[config.mk]
export PLATFORM = ihp-sg13g2
export DESIGN_NAME = instruction_fetch
export DESIGN_NICKNAME = d
export VERILOG_FILES = /design/src/rtl/cpu_pkg.sv /design/src/rtl/fetch_fifo.sv /design/src/rtl/instruction_fetch.sv
export SDC_FILE = /design/constraint.sdc
export NUM_CORES = 1
export LEC_CHECK = 0
export ABC_AREA = 1
export BUFFER_PORTS_ARGS = -buffer_cell sg13g2_buf_4
export CAP_MARGIN = 20
export CELL_PAD_IN_SITES_DETAIL_PLACEMENT = 0
export CELL_PAD_IN_SITES_GLOBAL_PLACEMENT = 1
export CORE_ASPECT_RATIO = 0.7
export CORE_MARGIN = 17
export CORE_UTILIZATION = 41
export CTS_BUF_LIST = sg13g2_buf_8
export DETAILED_ROUTE_END_ITERATION = 7
export HOLD_SLACK_MARGIN = 0.08
export PLACE_DENSITY = 0.9
export SYNTH_ARGS = -nofsm -noshare
export SYNTH_HDL_FRONTEND = slang
export SYNTH_SLANG_ARGS = --single-unit
[constraint.sdc]
create_clock -name clk -period 1.4 [get_ports clk]
set_input_delay 0 -clock clk [delete_from_list [all_inputs] [get_ports clk]]
set_output_delay 0 -clock clk [all_outputs]
set_load 0.01 [all_outputs]
[src/rtl/cpu_pkg.sv]
// Shared types and constants for the fetch front end.
// Entry layout, fetch FSM states and the ISA opcode field.
package cpu_pkg;

  localparam int ADDR_W  = 16;
  localparam int INSTR_W = 32;

  localparam logic [INSTR_W-1:0] HALT_WORD = 32'h0000_0000;

  // opcode lives in instr[31:29]
  localparam logic [2:0] OP_LW  = 3'b000;
  localparam logic [2:0] OP_SW  = 3'b001;
  localparam logic [2:0] OP_BEQ = 3'b010;
  localparam logic [2:0] OP_BLT = 3'b011;
  localparam logic [2:0] OP_ADD = 3'b100;
  localparam logic [2:0] OP_SUB = 3'b101;
  localparam logic [2:0] OP_AND = 3'b110;
  localparam logic [2:0] OP_OR  = 3'b111;

  typedef enum logic [1:0] {
    IDLE = 2'd0,
    RUN  = 2'd1,
    HALT = 2'd2
  } fetch_state_e;

  typedef struct packed {
    logic [ADDR_W-1:0]  pc;
    logic [INSTR_W-1:0] instr;
  } fetch_entry_t;

endpackage

[src/rtl/fetch_fifo.sv]
// Small synchronous FIFO between fetch and decode.
// Flush empties it in one edge; a push when full is accepted only with a pop.
module fetch_fifo #(
  parameter int W     = 48,
  parameter int DEPTH = 2
) (
  input  logic         clk,
  input  logic         rst_n,
  input  logic         push_i,
  input  logic         pop_i,
  input  logic         flush_i,
  input  logic [W-1:0] data_i,
  output logic         full_o,
  output logic         empty_o,
  output logic [W-1:0] head_o
);

  localparam int PW = $clog2(DEPTH);
  localparam int CW = PW + 1;

  logic [W-1:0]  mem_q [DEPTH];
  logic [PW-1:0] wr_q, rd_q;
  logic [CW-1:0] cnt_q;
  logic          do_push, do_pop;

  assign full_o  = (cnt_q == CW'(DEPTH));
  assign empty_o = (cnt_q == '0);
  assign head_o  = mem_q[rd_q];
  assign do_push = push_i && (!full_o || pop_i);
  assign do_pop  = pop_i && !empty_o;

  always_ff @(posedge clk) begin
    if (!rst_n) begin
      wr_q  <= '0;
      rd_q  <= '0;
      cnt_q <= '0;
    end else if (flush_i) begin
      wr_q  <= '0;
      rd_q  <= '0;
      cnt_q <= '0;
    end else begin
      if (do_push) wr_q <= wr_q + 1'b1;
      if (do_pop)  rd_q <= rd_q + 1'b1;
      cnt_q <= cnt_q + CW'(do_push) - CW'(do_pop);
    end
  end

  // storage is cleared on reset so the head reads zero afterwards
  always_ff @(posedge clk) begin
    if (!rst_n) begin
      for (int i = 0; i < DEPTH; i++) mem_q[i] <= '0;
    end else if (do_push && !flush_i) begin
      mem_q[wr_q] <= data_i;
    end
  end

endmodule

[src/rtl/instruction_fetch.sv]
// Fetch stage: PC, fetch FSM and push/redirect arbitration.
// Entries {pc, instr} are queued to decode through fetch_fifo.
module instruction_fetch
  import cpu_pkg::*;
#(
  parameter logic [ADDR_W-1:0] RESET_PC     = 16'h0000,
  parameter int                FIFO_DEPTH   = 2,
  parameter bit                HALT_ON_ZERO = 1'b1
) (
  input  logic               clk,
  input  logic               rst_n,
  input  logic               start,
  output logic [ADDR_W-1:0]  inst_address,
  input  logic [INSTR_W-1:0] inst_data,
  output logic               dec_valid,
  input  logic               dec_ready,
  output logic [INSTR_W-1:0] dec_instr,
  output logic [ADDR_W-1:0]  dec_pc,
  input  logic               redirect_valid,
  input  logic [ADDR_W-1:0]  redirect_pc,
  output logic               halted
);

  fetch_state_e      state_q, state_d;
  logic [ADDR_W-1:0] pc_q, pc_d;
  logic              push, pop, flush;
  logic              full, empty;
  fetch_entry_t      head, entry;

  assign inst_address = pc_q;
  assign dec_valid    = !empty;
  assign pop          = dec_valid && dec_ready;
  assign dec_pc       = head.pc;
  assign dec_instr    = head.instr;
  assign halted       = (state_q == HALT);
  assign entry        = '{pc: pc_q, instr: inst_data};

  always_comb begin
    state_d = state_q;
    pc_d    = pc_q;
    push    = 1'b0;
    flush   = 1'b0;
    if (redirect_valid) begin
      flush   = 1'b1;
      pc_d    = redirect_pc;
      state_d = RUN;
    end else begin
      unique case (state_q)
        IDLE: if (start) state_d = RUN;
        RUN: begin
          if (!full || pop) begin
            push = 1'b1;
            // the end marker is queued but nothing is fetched after it
            if (HALT_ON_ZERO && inst_data == HALT_WORD) state_d = HALT;
            else pc_d = pc_q + 1'b1;
          end
        end
        HALT: ;
        default: state_d = IDLE;
      endcase
    end
  end

  always_ff @(posedge clk) begin
    if (!rst_n) begin
      state_q <= IDLE;
      pc_q    <= RESET_PC;
    end else begin
      state_q <= state_d;
      pc_q    <= pc_d;
    end
  end

  fetch_fifo #(
    .W     ($bits(fetch_entry_t)),
    .DEPTH (FIFO_DEPTH)
  ) u_fifo (
    .clk     (clk),
    .rst_n   (rst_n),
    .push_i  (push),
    .pop_i   (pop),
    .flush_i (flush),
    .data_i  (entry),
    .full_o  (full),
    .empty_o (empty),
    .head_o  (head)
  );

endmodule

# [Yosys cells after proc, flatten, opt, wreduce, memory -nomap -nowiden]
# Memory sizes are Yosys's and may differ from the RTL's. A register that Yosys moved wholly into a read port is not among the register bits.
# Index checks and enable logic that the tools add are counted.
[totals] latch_bits=0 elab_cells=66 in_bits=53 output_inout_bits=66 rom_bits=0 ff_bits=22 ramBits=96 mem_count=1
[classes] div=0 n_shift=0 magnitude_cmp=0 mux=22 n_eq_ne=11 reduce_logical=19 multipliers=0 addsub=5 bitwise=2
[memory_table] memory="u_fifo.mem_q" words=2 word_bits=48 read_ports=1 rd_ports_with_merged_regs=1 write_ports=2 line="fetch_fifo.sv:21" text="logic [W-1:0] mem_q [DEPTH];"
[ops] operator="$mux 16" count=4
[ops] operator="$mux 48" count=1
[ops] operator="$reduce_or 48->1" count=1
[ops] operator="$logic_not 32->1" count=1
[ops] operator="$add 16x1->16 const B" count=1
[ops] operator="$mux 1" count=13
[ops] operator="$ne 2x2->1 const B" count=5
[ops] operator="$ne 3x3->1 const B" count=3
[ops] operator="$reduce_and 4->1" count=2
[ops] operator="$mux 2" count=3
[ops] operator="$pmux 2 s3" count=1
[ops] operator="$eq 2x2->1 const B" count=2
[ops] operator="$logic_and 1x1->1" count=4
[ops] operator="$logic_not 2->1" count=2
[ops] operator="$reduce_bool 2->1" count=2
[ops] operator="$reduce_or 2->1" count=2
[ops] operator="$logic_not 1->1" count=3
[ops] operator="$reduce_and 3->1" count=1
[ops] operator="$add 1x1->1 const B" count=2
[ops] operator="$add 2x1->2" count=1
[ops] operator="$eq 2x1->1 const B" count=1
[ops] operator="$not 1->1" count=2
[ops] operator="$sub 2x1->2" count=1
[ops] operator="$logic_or 1x1->1" count=1

# [Depth between registers and ports, before layout]
# Gate-level depths: netlist of run 1.
[logic_depth] word_depth=14 ltp_mapped=11 mapped_depth_nobuf=10

# [By module]
# A second synthesis of run 1 with hierarchy kept.
[hier_totals] hier_cells=611 area_unflattened_um2=10387.2
[by_module_without_submodules] module="fetch_fifo" instances=1 cells_each=458 seq_area_each_um2=4947.9 area_per_inst_um2=8324.5
[by_module_without_submodules] module="instruction_fetch" instances=1 cells_each=153 seq_area_each_um2=881.8 area_per_inst_um2=2062.7

# [Worst setup path after synthesis of run 1]
# No wires, ideal clock.
[synth_path] kind="register -> register" from="register pc_q[0], in the netlist inst_address[0]" to="register pc_q[14], in the netlist inst_address[14]" path_slack_ps=-31 period_less_slack_ps=1431 stages_incl_launch_ff=10 t_required_ps=1278 setup_time_ps=122 arrival_time_ps=1309 n_path_buf=0 path_cell_list="dfrbpq_1 > nand2_2 > nor3_2 > nand4_1 > nor3_2 > nand4_1 > nor3_2 > nand2_2 > xnor2_1 > a21oi_2"
[synth_via] elab_chain_len=5
[synth_rtl] item="start, declared" line="instruction_fetch.sv:25" text="logic [ADDR_W-1:0] pc_q, pc_d;"
[synth_rtl] item="start signal, assigned" line="instruction_fetch.sv:70" text="pc_q <= pc_d;"
[synth_rtl] item="$add 16x1->16" line="instruction_fetch.sv:55" text="else pc_d = pc_q + 1'b1;"
[synth_rtl] item="$mux 16" line="instruction_fetch.sv:54" text="if (HALT_ON_ZERO && inst_data == HALT_WORD) state_d = HALT;"
[synth_rtl] item="$mux 16" line="instruction_fetch.sv:51" text="if (!full || pop) begin"
[synth_rtl] item="$mux 16" line="instruction_fetch.sv:48" text="unique case (state_q)"
[synth_rtl] item="$mux 16" line="instruction_fetch.sv:43" text="if (redirect_valid) begin"
# Every way passes these cells. The select of a mux whose other input is x is not followed.
# A chain may end at the register's enable or synchronous reset.

# [Worst setup path in the final report of run 1]
[layout_path] from="register pc_q[2], in the netlist inst_address[2]" to="register pc_q[15], in the netlist inst_address[15]"
# Same word-level chain as after synthesis.

==> results.yml, run 1 <==
place:
  dpl_cell_area_um2: 12900
  dp_slack_ns: -0.0902
  routabilityCongestion: 0.540
  hpwl_um: 17200
  portBuffers: 118
route:
  first_iter_violations: 236
  dr.pass1.iters: 4
  dr_total_vias: 5117
  wl_metal2_um: 12400
  drt_wl_total_um: 23300
  metal4_length_um: 484
  viasPerCell: 5.33
  wl_per_cell_um: 24.3
  wl_metal3_um: 10500
  route.detailed.drc: 0
  ant_nets: 0
timing:
  drv_fanout: 1
  setup_slack_ns: 0.0154
  fin_crit_sh_pct: 98.9
  grt_setup_unrepaired: "yes"
  hold_viol: 0
  fin_skew_ns: 0.00548
  max_slew_margin_pct: 90.8
  min_period_ns: 1.38
  max_freq_mhz: 722
  timing.hold.ws_ns: 0.136
  slew_violations: 0
  setup_viol: 0
  worstMarginPinSlew_ns: 0.230
yosys:
  avgSynthCellArea_um2: 17.4
  synth_area_um2: 10000
  syn_inst: 576
  ys_warn_count: 1
  ys_seq_area_share_pct: 58.1
  synth-seq-cells: 119
  ys_types: 27
  ys.flop_type: "dfrbpq_1"
pwr:
  cellLeakagePower_nw: 676
  total_power_mw: 9.19
  ir_worst_vdd_mv: 14.0
  power_density_nw_per_um2: 609
floorplanning:
  chipWidth_um: 221
  fp-row-count: 34
  io-pin-count: 119
  fp.dieH_um: 165
  initial_core_util_pct: 41.8
  core_um2: 24000
  dieArea_um2: 36400
  taps: 0
global_routing:
  grt_pass1_wl_um: 37100
  grt_max_degree: 17
  grt.total_usage_pct: 8.77
  antenna_found_initial: 0
  grt_pass1_vias: 5558
  overflow: 0
setup_path:
  end_kind: "register"
  critical_path_class: "register to register"
  reg2reg_from: "inst_address[2]"
  critPathMaxFanout: 3
  start_kind: "register"
  crit_path_start: "inst_address[2]"
  reg2regPathDepth: 11
  crit_arrival_ns: 1.55
  r2r-end: "inst_address[15]"
  crit_path_end: "inst_address[15]"
  regToRegSetupSlack_ns: 0.02
  cp.required_ns: 1.56
hold_path:
  hp-class: "input port to register"
  hp-start: "rst_n"
clock_tree:
  cts.clk_slew.worst_paths_ns: 0.02
  cts_tree: "done"
  clk_path_buf_depth: 3
  clock-sinks: 119
  root_buffer: "buf_8"
  cts_inserted_buffers: 49
  cts_htree_levels: 5
  clock_latency_ns: 0.30
run_status:
  violations: "max-fanout violations"
  status: "complete, but fails checks"
cells_and_area:
  finish.utilization_pct: 62.9
  drive_above_1_share_pct: 22.9
  synthToLayoutAreaGrowth_pct: 50.3
  nNetsFinal: 1006
  n_antenna_cell: 0
  fillCellCount: 1209
  finalInstanceArea_um2: 15100
flow_run:
  drv_cap: 0
cell families (layout without fill, tap and decap cells):
| family | after synthesis | in the layout | share of synthesized area [%] |
|---|---|---|---|
| simple gates | 167 | 167 | 13.3 |
| compound gates | 140 | 140 | 13.1 |
| flops | 119 | 119 | 58.1 |
| buf+inv | 95 | 361 | 5.86 |
| mux | 48 | 48 | 8.68 |
| xor+xnor | 6 | 6 | 0.868 |
| other cells | 1 | 119 | 0.0723 |
metrics by stage:
step | std cells | TNS [ns]
after floorplan | 694 | -0.0110
after global placement | 842 | -0.407
after detailed placement | 842 | -0.622
after CTS | 954 | -0.00806
after global routing | 960 | -0.369
final | 960 | 0
final cells by class:
class	instances	area (um^2)	share of cell area [%]
Clock inverter	9	49.0	0.325
Sequential cell	119	5840	38.7
Timing Repair Buffer	241	3180	21.1
Inverter	62	350	2.32
Multi-Input combinational cell	361	3660	24.2
Clock buffer	49	1160	7.66
Tie cell	119	864	5.72
what timing repair did:
item,in CTS,in global routing
hold buffers,54,0
pin swaps,0,1
hold endpoints to repair,86,0
endpoints found under the setup margin,1,103
setup buffers,0,6
resized for setup,2,24
flip-flops by register name, indices dropped and copies added, names as in the netlist, named ones only:
| register | flops |
|---|---|
| u_fifo.mem_q | 96 |
| u_fifo.wr_q | 1 |
| state_q | 2 |
| inst_address | 16 |
| u_fifo.cnt_q | 2 |
| u_fifo.rd_q | 1 |
routing by layer:
| metal | GRT usage (%) | vias up | part of all wire, % |
|---|---|---|---|
| Metal4 | 0 | 0 | 2.1 |
| Metal5 | 0 | - | 0 |
| Metal1 | - | 2670 | - |
| Metal3 | 14.1 | 97 | 45 |
| Metal2 | 21.8 | 2350 | 53 |
critical path, cell delays in order (launching register included):
cell and delay (ns):
dfrbpq_2 0.19, inv_4 0.03, nor3_2 0.11, nand4_1 0.10
buf_2 0.11, nor3_2 0.09, nand4_1 0.18, nor3_2 0.17
nand2_2 0.08, nand2_2 0.03, nand3_1 0.07, a21oi_1 0.09
where the power goes:
group          internal (mW)  switching (mW)  total, mW
logic                  0.333           0.306      0.639
registers               4.74          0.0434       4.78
clock network           2.57            1.20       3.77
cell usage after synthesis (2+ instances only):
library cell / instances / area share (%)
dfrbpq_1: 119 / 58
nor3_1: 7 / 0.63
mux2_1: 48 / 8.7
o21ai_1: 109 / 9.9
nand3_1: 9 / 0.81
nand2_1: 107 / 7.7
nand2b_1: 4 / 0.36
inv_1: 61 / 3.3
nand2_2: 3 / 0.33
a221oi_1: 5 / 0.72
nand4_1: 5 / 0.54
nor3_2: 3 / 0.49
nor2_1: 20 / 1.4
buf_1: 31 / 2.2
nor4_1: 6 / 0.65
xnor2_1: 5 / 0.72
a22oi_1: 5 / 0.54
a21oi_1: 19 / 1.7
nand3b_1: 2 / 0.25
placed cells by master, fill, tap and decap left out, types with 9 or more instances in the layout:
master / instances
dfrbpq_1: 114
nand3_1: 9
nor2_1: 17
buf_2: 25
buf_1: 39
dlygate4sd3_1: 54
o21ai_1: 109
a21oi_1: 19
buf_8: 49
buf_4: 123
inv_1: 68
nand2_1: 105
tiehi: 119
mux2_1: 48
how the worst min path moves through the flow:
stage,endpoint,slack [ns],depth (start not counted)
after global placement,inst_address[10],0.18,3
final,inst_address[13],0.14,4
after detailed placement,inst_address[10],0.18,3
after CTS,inst_address[13],0.13,4
after floorplan,inst_address[7],0.11,2
after global routing,inst_address[13],0.14,4
No activity file was read; power rests on OpenSTA's default activity.
==> run 2: changes to the inputs <==
--- a/config.mk
+++ b/config.mk
@@ -19,4 +19,5 @@
 export PLACE_DENSITY = 0.9
 export SYNTH_ARGS = -nofsm -noshare
 export SYNTH_HDL_FRONTEND = slang
+export SYNTH_HIERARCHICAL = 1
 export SYNTH_SLANG_ARGS = --single-unit
==> results.yml, run 2 <==
yosys:
  yosys-top-cells-count: "120 x nand2_1, 119 x dfrbpq_1, 110 x o21ai_1"
  synth_most_common_cell: "nand2_1"
  ys_types: 30
  ys.flop_type: "dfrbpq_1"
  synth-seq-cells: 119
  synth_area_um2: 10400
  synth_top_area_cell: "dfrbpq_1"
  ys_seq_area_share_pct: 56.1
  avgSynthCellArea_um2: 17.0
  ys_warn_count: 4
  synth_top_area_share_pct: 56.1
  syn_inst: 611
  netlist_top_cells_area: "dfrbpq_1 56%, o21ai_1 9.6%, nand2_1 8.4%, mux2_1 8.4%, inv_1 3.9%"
flow_run:
  drv_cap: 0
global_routing:
  grt_max_degree: 17
  grt_pass1_wl_um: 36900
  antenna_found_initial: 0
  grt_pass1_vias: 5626
  grt.total_usage_pct: 8.50
  overflow: 0
timing:
  setup-tns-final_ns: 0
  grt_setup_unrepaired: "yes"
  setup_viol: 0
  slew_violations: 0
  fin_skew_ns: 0.00618
  drv_fanout: 1
  timing.hold.ws_ns: 0.241
  min_period_ns: 1.36
  max_slew_margin_pct: 86.1
  setup_slack_ns: 0.0390
  fin_crit_sh_pct: 97.2
  worstMarginPinSlew_ns: 0.350
  hold_viol: 0
  max_freq_mhz: 735
floorplanning:
  core_um2: 24400
  io-pin-count: 119
  taps: 0
  chipWidth_um: 224
  fp-row-count: 34
  fp.dieH_um: 167
  initial_core_util_pct: 42.6
  dieArea_um2: 37500
clock_tree:
  clk_path_buf_depth: 3
  cts_htree_levels: 5
  clock_latency_ns: 0.30
  root_buffer: "buf_8"
  cts_inserted_buffers: 49
  cts.clk_slew.worst_paths_ns: 0.03
  clock-sinks: 119
  cts_tree: "done"
cells_and_area:
  drive_above_1_share_pct: 22.9
  multi_input_area_um2: 3820
  n_antenna_cell: 0
  largest_register: "u_fifo/mem_q"
  finalInstanceArea_um2: 15600
  largest_reg_flops: 96
  final_common_cell: "buf_4"
  nNetsFinal: 1059
  synthToLayoutAreaGrowth_pct: 50.0
  final_cell_mix: "127 x buf_4, 119 x tiehi, 117 x nand2_1"
  fillCellCount: 1194
  seq_area_um2: 5840
place:
  portBuffers: 118
  routabilityCongestion: 0.515
  dp_slack_ns: -0.0916
  dpl_cell_area_um2: 13400
  hpwl_um: 17600
route:
  dr.pass1.iters: 4
  ant_nets: 0
  first_iter_violations: 172
  route.detailed.drc: 0
  drt_wl_total_um: 23400
  viasPerCell: 5.01
  wl_per_cell_um: 23.1
  dr_total_vias: 5074
setup_path:
  end_kind: "register"
  critical_path_class: "register to register"
  crit_arrival_ns: 1.55
  cp.required_ns: 1.59
  start_kind: "register"
  critPathMaxFanout: 4
pwr:
  comb_power_share_pct: 6.5
  ir_worst_vdd_mv: 11.8
  p_sw_share_pct: 16.6
  clkPwrFrac_pct: 41.5
  total_power_mw: 9.10
  power_frac_seq_pct: 52.0
  p_int_mw: 7.58
  cellLeakagePower_nw: 677
  p_switching_mw: 1.51
  power_density_nw_per_um2: 584
run_status:
  violations: "max-fanout violations"
  status: "complete, but fails checks"
hold_path:
  hp-class: "input port to register"
==> run 2: cell types whose count changed after synthesis, sizes merged, moves of 2 or more <==
cell / before / now
a221oi: 5 / 1
buf: 33 / 29
inv: 62 / 78
nand2: 110 / 123
nand3: 9 / 12
nor2: 20 / 22
nor2b: 1 / 10
nor4: 6 / 8
xnor2: 5 / 1
==> run 2: cell families after synthesis <==
kind of cell,synth area share [%]
XOR/XNOR,0.419
AND/OR/NAND/NOR,15.3
flip-flops,56.1
AO/OA/AOI/OAI,12.2
multiplexers,8.38
other,0.140
buffers and inverters,7.46
==> run 2: metal layers <==
metal / vias up / routed length (um) / GRT usage [%]
Metal1: 2782 / - / -
Metal5: - / 0 / 0
Metal3: 35 / 11200 / 15.0
Metal2: 2257 / 12000 / 19.5
Metal4: 0 / 196 / 0
==> run 2: repair_timing <==
action / 4_1_cts / 5_1_grt
gates resized for setup: 0 / 25
hold buffers: 52 / 0
setup endpoints to repair: 0 / 108
endpoints found under the hold margin: 88 / 0
setup buffers: 0 / 4
==> run 2: critical path, cell delays in order, from the launching register on <==
cell,delay (ns)
dfrbpq_2,0.19
nand2_2,0.06
nor2_2,0.08
nand4_1,0.09
buf_2,0.11
nor3_2,0.09
nand3_1,0.14
nor3_2,0.16
nand3_1,0.13
nand2_1,0.07
nand2_2,0.05
nor2b_2,0.05
nor2b_1,0.03
==> run 2: power groups by stage <==
stage	clock network, mW	registers (mW)	logic [mW]
finish	3.78	4.73	0.590
global route	4.01	4.74	0.648
CTS	3.79	4.73	0.575
detailed placement	0	4.77	0.483
global placement	0	4.76	0.481
floorplan	0	4.77	0.215
==> run 2: final cells by class <==
class,count,area share [%]
Clock buffer,49,7.42
Inverter,78,2.77
Clock inverter,9,0.314
Timing Repair Buffer,256,22.0
Sequential cell,119,37.5
Multi-Input combinational cell,383,24.5
Tie cell,119,5.54
==> run 2: per-stage QoR <==
step,std cells,util [%]
after floorplan,728,-
final,1013,64.0
after CTS,1009,63.3
after global placement,899,54.9
after detailed placement,899,54.9
after global routing,1013,64.0
==> run 2: path summary, 6_finish.rpt <==
path	startpoint	depth (start not counted)	to	slack, ns
worst min-delay path	redirect_valid	3	state_q[1]	0.24
worst max register to register	inst_address[1]	12	inst_address[15]	0.04
worst min register to register	u_fifo/rd_q	1	register	0.28
worst max-delay path	inst_address[1]	12	inst_address[15]	0.04
==> run 3: changes to the inputs <==
--- a/config.mk
+++ b/config.mk
@@ -15,8 +15,9 @@
 export CORE_UTILIZATION = 41
 export CTS_BUF_LIST = sg13g2_buf_8
 export DETAILED_ROUTE_END_ITERATION = 7
+export GPL_ROUTABILITY_DRIVEN = 0
 export HOLD_SLACK_MARGIN = 0.08
-export PLACE_DENSITY = 0.9
+export PLACE_DENSITY = 0.79
 export SYNTH_ARGS = -nofsm -noshare
 export SYNTH_HDL_FRONTEND = slang
 export SYNTH_HIERARCHICAL = 1
==> results.yml, run 3 (synthesis results as in run 2) <==
cells_and_area:
  n_antenna_cell: 0
  nNetsFinal: 1053
  drive_above_1_share_pct: 22.5
  synthToLayoutAreaGrowth_pct: 50.0
  finalInstanceArea_um2: 15600
  final_cell_mix: "130 x buf_4, 119 x tiehi, 117 x nand2_1"
  final_cell_count_no_fill: 1007
  final_common_cell: "buf_4"
  largest_reg_flops: 96
  largest_register: "u_fifo/mem_q"
clock_tree:
  clock-sinks: 119
  root_buffer: "buf_8"
  clk_path_buf_depth: 3
  cts_inserted_buffers: 49
  clock_latency_ns: 0.30
  cts_htree_levels: 5
  cts.clk_slew.worst_paths_ns: 0.03
  cts_tree: "done"
setup_path:
  cp.required_ns: 1.57
  crit_path_start: "inst_address[2]"
  reg2reg_from: "inst_address[2]"
  regToRegSetupSlack_ns: 0.03
  end_kind: "register"
  start_kind: "register"
  critical_path_class: "register to register"
  crit_arrival_ns: 1.54
  critPathMaxFanout: 4
pwr:
  p_int_mw: 7.58
  clkPwrFrac_pct: 41.7
  ir_worst_vdd_mv: 13.7
  comb_power_share_pct: 6.5
  p_switching_mw: 1.54
  p_sw_share_pct: 16.9
  cellLeakagePower_nw: 675
  power_density_nw_per_um2: 586
  power_frac_seq_pct: 51.9
floorplanning:
  chipWidth_um: 224
  dieArea_um2: 37500
  fp.dieH_um: 167
  core_um2: 24400
  taps: 0
  io-pin-count: 119
  initial_core_util_pct: 42.6
  fp-row-count: 34
place:
  dp.cells: 887
  hpwl_um: 17500
  portBuffers: 118
  dpl_cell_area_um2: 13300
timing:
  max_freq_mhz: 729
  max_slew_margin_pct: 89.6
  drv_fanout: 1
  fin_crit_sh_pct: 97.9
  timing.hold.ws_ns: 0.274
  worstMarginPinSlew_ns: 0.261
  hold_viol: 0
  min_period_ns: 1.37
  slew_violations: 0
  grt_setup_unrepaired: "yes"
  setup_viol: 0
  fin_skew_ns: 0.00614
route:
  route.detailed.drc: 0
  dr.pass1.iters: 4
  first_iter_violations: 252
  viasPerCell: 5.15
  dr_total_vias: 5183
  ant_nets: 0
  drt_wl_total_um: 23200
  wl_per_cell_um: 23.1
run_status:
  status: "complete, but fails checks"
  violations: "max-fanout violations"
flow_run:
  drv_cap: 0
hold_path:
  hp-class: "input port to register"
  hp-start: "inst_data[1]"
global_routing:
  grt.total_usage_pct: 8.41
  grt_max_degree: 17
  grt_pass1_wl_um: 36700
  overflow: 0
  grt_pass1_vias: 5598
  antenna_found_initial: 0
-- run 3: cell count changes in the layout (fill, tap and decap cells not counted), sizes merged --
cell	delta
buf	-7
dlygate4sd3	+1
-- run 3: power by group through the flow --
| stage | clock, mW | combinational [mW] | sequential (mW) |
|---|---|---|---|
| finish | 3.80 | 0.591 | 4.73 |
| detailed placement | 0 | 0.477 | 4.76 |
| global route | 4.02 | 0.648 | 4.74 |
| global placement | 0 | 0.473 | 4.76 |
| floorplan | 0 | 0.215 | 4.77 |
| CTS | 3.81 | 0.569 | 4.73 |
-- run 3: what timing repair did --
| item | in CTS | in global routing |
|---|---|---|
| setup buffers | 0 | 9 |
| endpoints found under the hold margin | 87 | 2 |
| resized for setup | 1 | 24 |
| endpoints found under the setup margin | 65 | 115 |
| pin swaps | 0 | 10 |
| hold buffers | 52 | 1 |
-- run 3: cell type report --
class / instances / area (um^2)
Tie cell: 119 / 864
Clock inverter: 9 / 49.0
Inverter: 78 / 434
Fill cell: 1204 / 8790
Sequential cell: 119 / 5840
Clock buffer: 49 / 1160
Multi-Input combinational cell: 383 / 3860
Timing Repair Buffer: 250 / 3380
-- run 3: path summary, 6_finish.rpt --
path,to,cells past startpoint
worst max-delay path,inst_address[14],10
worst min-delay path,state_q[1],10
worst max register to register,inst_address[14],10
worst min register to register,register,1
-- run 3: per-layer routing --
metal | GRT usage [%] | routed length [um]
Metal2 | 20.0 | 12200
Metal3 | 14.2 | 10800
Metal4 | 0.0472 | 256
Metal5 | 0 | 0
-- run 3: per-stage QoR --
stage | utilization (%) | total power [mW] | setup TNS, ns | setup WS, ns
after global placement | 54.6 | 5.24 | -0.0802 | -0.0409
after floorplan | - | 4.98 | 0 | 0.0289
after detailed placement | 54.6 | 5.24 | -1.07 | -0.0542
after CTS | 63.0 | 9.11 | -1.24 | -0.0454
after global routing | 63.9 | 9.41 | -0.145 | -0.0594
final | 63.9 | 9.12 | 0 | 0.0289
-- run 3: critical path: stages, from the launching register on --
cell and delay [ns]:
dfrbpq_1 0.19, nand2_2 0.05, nor2_2 0.07, nand4_1 0.15, nor3_2 0.14, nand3_1 0.12
nor3_2 0.18, nand3_1 0.13, buf_1 0.10, nand3_1 0.04, a21oi_1 0.07
